### src/rtl/hazard_control_unit.sv
// Stall/flush/hold controller for the IF, ID and EX boundaries.
// Optional statistics counters are enabled with HAZARD_STATS_EN.
module hazard_control_unit #(
    parameter int rwidth     = 5,
    parameter int MD_LATENCY = 4,
    parameter int CWIDTH     = 8,
    parameter int SWIDTH     = 16
) (
    input  logic              Clock,
    input  logic              Reset_n,
    input  logic [rwidth-1:0] IF_ID_RegisterRs,
    input  logic [rwidth-1:0] IF_ID_RegisterRt,
    input  logic              ID_UsesRt,
    input  logic              ID_IsBranch,
    input  logic              ID_Branch_Taken,
    input  logic              EX_MemRead,
    input  logic              EX_RegWrite,
    input  logic [rwidth-1:0] EX_WriteReg,
    input  logic              EX_MulDiv_Start,
    output logic              PC_Write,
    output logic              IF_ID_Write,
    output logic              IF_ID_Flush,
    output logic              ID_EX_Flush,
    output logic              EX_Hold,
    output logic [SWIDTH-1:0] Stall_Cycles,
    output logic [SWIDTH-1:0] Flush_Count
);

    typedef enum logic [1:0] {
        RUN     = 2'd0,
        STALL1  = 2'd1,
        MD_BUSY = 2'd2
    } state_t;

    state_t            state, state_nxt;
    logic [CWIDTH-1:0] cnt, cnt_nxt;
    logic              match, lu, br;

    assign match = (EX_WriteReg != '0) &&
                   ((EX_WriteReg == IF_ID_RegisterRs) ||
                    (ID_UsesRt && (EX_WriteReg == IF_ID_RegisterRt)));
    assign lu = EX_MemRead && match;
    assign br = ID_IsBranch && EX_RegWrite && !EX_MemRead && match;

    always_ff @(posedge Clock or negedge Reset_n) begin
        if (!Reset_n) begin
            state <= RUN;
            cnt   <= '0;
        end else begin
            state <= state_nxt;
            cnt   <= cnt_nxt;
        end
    end

    always_comb begin
        PC_Write    = 1'b1;
        IF_ID_Write = 1'b1;
        IF_ID_Flush = 1'b0;
        ID_EX_Flush = 1'b0;
        EX_Hold     = 1'b0;
        state_nxt   = RUN;
        cnt_nxt     = cnt;
        if (!Reset_n) begin
            PC_Write    = 1'b0;
            IF_ID_Write = 1'b0;
            IF_ID_Flush = 1'b1;
            ID_EX_Flush = 1'b1;
            cnt_nxt     = '0;
        end else begin
            case (state)
                RUN: begin
                    if (EX_MulDiv_Start) begin
                        PC_Write    = 1'b0;
                        IF_ID_Write = 1'b0;
                        EX_Hold     = 1'b1;
                        cnt_nxt     = CWIDTH'(MD_LATENCY - 2);
                        state_nxt   = MD_BUSY;
                    end else if (lu || br) begin
                        PC_Write    = 1'b0;
                        IF_ID_Write = 1'b0;
                        ID_EX_Flush = 1'b1;
                        // a load feeding a branch needs a second bubble
                        if (lu && ID_IsBranch)
                            state_nxt = STALL1;
                    end else begin
                        IF_ID_Flush = ID_Branch_Taken;
                    end
                end
                STALL1: begin
                    PC_Write    = 1'b0;
                    IF_ID_Write = 1'b0;
                    ID_EX_Flush = 1'b1;
                end
                MD_BUSY: begin
                    PC_Write    = 1'b0;
                    IF_ID_Write = 1'b0;
                    EX_Hold     = 1'b1;
                    if (cnt == CWIDTH'(1)) begin
                        cnt_nxt = '0;
                    end else begin
                        cnt_nxt   = cnt - CWIDTH'(1);
                        state_nxt = MD_BUSY;
                    end
                end
                default: begin
                    PC_Write    = 1'b0;
                    IF_ID_Write = 1'b0;
                    ID_EX_Flush = 1'b1;
                    cnt_nxt     = '0;
                end
            endcase
        end
    end

`ifdef HAZARD_STATS_EN
    logic [SWIDTH-1:0] stall_q, flush_q;

    always_ff @(posedge Clock or negedge Reset_n) begin
        if (!Reset_n) begin
            stall_q <= '0;
            flush_q <= '0;
        end else begin
            if (!PC_Write && (stall_q != '1))
                stall_q <= stall_q + SWIDTH'(1);
            if (IF_ID_Flush && (flush_q != '1))
                flush_q <= flush_q + SWIDTH'(1);
        end
    end

    assign Stall_Cycles = stall_q;
    assign Flush_Count  = flush_q;
`else
    assign Stall_Cycles = '0;
    assign Flush_Count  = '0;
`endif

endmodule
### config.mk
export PLATFORM = asap7
export DESIGN_NAME = hazard_control_unit
export DESIGN_NICKNAME = d
export VERILOG_FILES = /design/src/rtl/hazard_control_unit.sv
export SDC_FILE = /design/constraint.sdc
export NUM_CORES = 1
export LEC_CHECK = 0
export ABC_AREA = 1
export BUFFER_PORTS_ARGS = -buffer_cell BUFx2_ASAP7_75t_R
export CAP_MARGIN = 10
export CORE_MARGIN = 3
export CORE_UTILIZATION = 30
export CORNER = BC
export CTS_BUF_LIST = BUFx2_ASAP7_75t_R BUFx4_ASAP7_75t_R BUFx8_ASAP7_75t_R
export CTS_CLUSTER_DIAMETER = 40
export DETAILED_ROUTE_END_ITERATION = 12
export GPL_TIMING_DRIVEN = 0
export SLEW_MARGIN = 25
export SYNTH_ARGS = -nofsm -noshare
export SYNTH_HDL_FRONTEND = slang
export SYNTH_SLANG_ARGS = --single-unit
### constraint.sdc
# times in ps, capacitances in fF
create_clock -name Clock -period 390 [get_ports Clock]
set_input_delay 58.5 -clock Clock [delete_from_list [all_inputs] [get_ports Clock]]
set_output_delay 58.5 -clock Clock [all_outputs]
set_load 10 [all_outputs]
; ---- After elaboration in Yosys (flattened, before gate mapping)
; Cells that the tools add are included.
[totals]
register_bits = 10
in_bits = 23
word_cells = 48
[classes]
add_sub_neg = 1
eq_ne = 7
mux = 25
reduce_logical = 13
[op_table]
columns = op, count
row1 = 8-bit two-way mux, 3
row2 = 8-bit one-hot mux with 3 select lines, 1
row3 = 1-bit two-way mux, 15
row4 = 5-bit == test, 2
row5 = "8-bit by 1-bit == test with 1-bit output, second input constant", 1
row6 = "8-bit by 1-bit subtractor with 8-bit output, second input constant", 1
row7 = 1-bit logical AND, 7
row8 = 2-bit two-way mux, 3
row9 = 5-bit nonzero test, 1
row10 = 1-bit one-hot mux with 2 select lines, 2
row11 = 2-bit one-hot mux with 2 select lines, 1
row12 = "3-bit != test, second input constant", 1
row13 = "2-bit by 1-bit == test with 1-bit output, second input constant", 1
row14 = "2-bit == test, second input constant", 1
row15 = 2-bit logical NOT, 1
row16 = 1-bit logical OR, 2
row17 = "2-bit != test, second input constant", 1
row18 = 2-bit AND reduction, 1
row19 = 1-bit logical NOT, 1

; ---- Longest topological paths before layout
[depth]
ltp_word = 11
depth_mapped = 7

; ---- Worst setup path after synthesis
; Ideal clock, no wire load.
[synth_path]
path_type = in2out
from = input port IF_ID_RegisterRt[0]
to = output port PC_Write
arrival_time_ps = 198.2
required_time_ps = 331.5
slack_ps = 133.3
stages = 7
n_path_buf = 1
cell_sequence = XNOR2x2 NAND2x1 NOR3x1 OAI21x1 OAI21x1 INVx1 BUFx2
[synth_between]
elab_chain_cells = 10
[synth_lines]
columns = item, line_no
row1 = from (decl), 12  ; input logic [rwidth-1:0] IF_ID_RegisterRt,
row2 = 5-bit == test (*), 41  ; (ID_UsesRt && (EX_WriteReg == IF_ID_RegisterRt)));
row3 = 1-bit logical AND (*), 41
row4 = 1-bit logical OR (*), 40  ; ((EX_WriteReg == IF_ID_RegisterRs) ||
row5 = 1-bit logical AND (*), 39  ; assign match = (EX_WriteReg != '0) &&
row6 = 1-bit logical AND (on tied branches), "42, 43"
row7 = 1-bit logical OR (*), 78  ; end else if (lu || br) begin
row8 = 1-bit two-way mux (*) (4 in series), n/a
row9 = to (decl), 20  ; output logic PC_Write,
; Mark *: on every way between the ends. The rest lies on a longest branch, timed or not.

; ---- Final worst setup path
[layout_path]
from = input port EX_WriteReg[0]
to = output port PC_Write
[layout_between]
elab_chain_cells = 10
[layout_lines]
columns = item, line_no
row1 = from (decl), 18  ; input logic [rwidth-1:0] EX_WriteReg,
row2 = 5-bit == test, 41
row3 = 1-bit logical AND, 41
row4 = 1-bit logical OR, 40
row5 = 1-bit logical AND (*), 39
row6 = 1-bit logical AND (on tied branches), "42, 43"
row7 = 1-bit logical OR (*), 78
row8 = 1-bit two-way mux (*), 78
row9 = 1-bit two-way mux (*), 72  ; if (EX_MulDiv_Start) begin
row10 = 1-bit two-way mux (*), 70  ; case (state)
row11 = 1-bit two-way mux (*), 63  ; if (!Reset_n) begin
; Marks and branches as above.

==> flow_metrics.env <==
export IMPL_grt_pass1_vias=1128
export IMPL_io_pins=60
export IMPL_leakagePower_nw=10.9
export IMPL_ir_drop_mv=1.34
export IMPL_drv_cap=0
export IMPL_cp_num_buf_inv=4
export IMPL_cts_buffers=3
export IMPL_worst_slack_ps=130
export IMPL_ys_ff_latch=10
export IMPL_vias_per_cell=4.37
export IMPL_worst_pin_slew_ps=46.7
export IMPL_m4_length_um=105
export IMPL_critPathTopFamily="buffers and inverters"
export IMPL_detail_route_antenna_nets=0
export IMPL_max_slew_margin_rel_pct=85.4
export IMPL_synthesis_area_um2=14.7
export IMPL_hold_slack_ps=32.7
export IMPL_setup_violations=0
export IMPL_synth_most_common_cell="BUFx2"
export IMPL_synth_flop_cell="DFFASRHQNx1"
export IMPL_netlist_area_leader_share_pct=25.9
export IMPL_grt_pass1_wl_um=558
export IMPL_clk_latency_ps=29
export IMPL_syn2layout_area_growth_pct=36.4
export IMPL_cp_depth=9
export IMPL_path_clk_slew_ps=13
export IMPL_hold_viol_final=0
export IMPL_synth_distinct_cells=28
export IMPL_pre_cts_ws_ps=129
export IMPL_cpPeakStageDelay_ps=26
export IMPL_synthTopCellsByArea="DFFASRHQNx1 (26%), BUFx2 (16%), XNOR2x2 (7.7%)"
export IMPL_cpMaxStageDelayCell="XNOR2x2"
export IMPL_wl_m3_um=134
export IMPL_fmax_mhz=3850
export IMPL_total_power_mw=0.149
export IMPL_yosysWarnings=1
export IMPL_seq_area_frac_synth_pct=25.9
export IMPL_drtIter0Drc=5
export IMPL_start_util_pct=32.7
export IMPL_antenna_cells=0
export IMPL_crit_top_cell="BUFx2"
export IMPL_cts_root_buf="BUFx2"
export IMPL_track_usage_pct=2.78
export IMPL_synthArstFlopShare_pct=100
export IMPL_rows=24
export IMPL_reg2reg_depth=6
export IMPL_arrival_ps=201
export IMPL_wl_per_cell_um=1.52
export IMPL_grt_ovfl_total=0
export IMPL_drive_gt1_share_pct=46.7
export IMPL_end_kind="primary output"
export IMPL_startpoint="EX_WriteReg[0]"
export IMPL_rrSetupSlack_ps=227
export IMPL_first_pass_iters=3
export IMPL_r2r_start="state[1]"
export IMPL_ctsHtreeMaxLevel=1
export IMPL_seq_area_um2=3.79
export IMPL_grt_max_degree=15
export IMPL_final_nets=222
export IMPL_die_h_um=13.0
export IMPL_cp_start_kind="input port"
export IMPL_io_buffers=27
export IMPL_syn_area_per_cell_um2=0.115
export IMPL_synth_common_cells="BUFx2 (33), INVx1 (14), DFFASRHQNx1 (10), NAND2x1 (8)"
export IMPL_drc=0
export IMPL_num_vias=1070
export IMPL_die_area_um2=169
export IMPL_outcome="finished, final reports clean"
export IMPL_synth_largest_area_cell="DFFASRHQNx1"
export IMPL_fin_util_pct=44.6
export IMPL_core_area_um2=44.8
export IMPL_cts_resized=0
export IMPL_synthCells=127
export IMPL_postCtsSetupRepairBufs=0
export IMPL_fillers=258
export IMPL_routabilityCongestion=0.482
export IMPL_die_x_um=13.0
export IMPL_multi_input_area_um2=7.54
export IMPL_final_min_clock_period_ps=260
export IMPL_ctsLongestPathBuffers=2
export IMPL_drt_m2_wl_um=81
export IMPL_critPathKind="input port to primary output"
export IMPL_ctsHoldBuffers=0
export IMPL_cts_tree="built"
export IMPL_path_cells="BUFx2, XNOR2x2, NAND2x1, NOR3x1, OAI21x1, OAI21x1, INVx1, BUFx2, BUFx2"
export IMPL_tns_ps=0
export IMPL_final_max_slew_viol_count=0
export IMPL_numClockSinks=10
export IMPL_hold_class="input port to async pin"
export IMPL_drt_total_wl_um=372
export IMPL_crit_required_ps=332
export IMPL_fin_crit_sh_pct=66.5
export IMPL_dp_hpwl_um=357
export IMPL_cp_max_fo=3
export IMPL_fin_skew_ps=1.66
export IMPL_p_per_area_nw_per_um2=7450
export IMPL_rsz0062_at_grt="no"
[worst paths after layout]
kind                             to
max                        PC_Write
min                          cnt[5]
max reg2reg                  cnt[7]
min reg2reg                  cnt[7]
max in group asynchronous    cnt[7]
min in group Clock           cnt[7]
[logic make-up after synthesis]
group / after synthesis / share of synthesized area [%]
compound gates: 21 / 16.1
buf+inv: 50 / 22.1
flops: 10 / 25.9
xor+xnor: 10 / 11.2
simple gates: 34 / 24.1
other cells: 2 / 0.597
[metrics by stage]
| step | area (µm²) | std cells |
|---|---|---|
| 2_1_floorplan | 16.4 | 167 |
| 3_3_place_gp | 19.8 | 242 |
| 3_5_place_dp | 19.8 | 242 |
| 4_1_cts | 20.0 | 245 |
| 5_1_grt | 20.0 | 245 |
| 6_report | 20.0 | 245 |
[power by group]
part | switching, mW | internal, mW | total, mW
registers | 0.00512 | 0.0314 | 0.0365
logic | 0.0569 | 0.0332 | 0.0902
clock network | 0.0118 | 0.0103 | 0.0222
[cells in the final DEF, fill, tap and decap left out, drive strengths merged]
| cell | count |
|---|---|
| NAND3 | 1 |
| DFFASRHQN | 10 |
| OA31 | 1 |
| AO21 | 3 |
| NAND2 | 10 |
| AND4 | 1 |
| AND2 | 6 |
| AND3 | 7 |
| OR4 | 2 |
| TIELO | 32 |
| AOI21 | 4 |
| INV | 16 |
| NOR2 | 6 |
| OA21 | 7 |
| TIEHI | 10 |
| NOR3 | 1 |
| OAI21 | 6 |
| BUF | 64 |
| XNOR2 | 10 |
[routing by layer]
metal / vias up / share of wire [%] / global-route usage, %
M1: 459 / - / -
M2: 491 / 22 / 3.33
M3: 77 / 36 / 4.49
M4: 41 / 28 / 4.16
M5: 2 / 13 / 2.20
M6: 0 / 0 / 0
M7: - / 0 / 0
[state kept, by name (all words and copies together) (netlist names)]
| signal | flops |
|---|---|
| cnt | 8 |
| state | 2 |
[cell type report]
class / count / share of cell area, %
Tie cell: 42 / 9.19
Buffer: 34 / 12.5
Sequential cell: 10 / 19.0
Timing Repair Buffer: 27 / 9.85
Inverter: 16 / 3.72
Tap cell: 48 / 7.00
Multi-Input combinational cell: 65 / 37.7
Clock buffer: 3 / 1.09
Power figures use the tool's default switching activity.
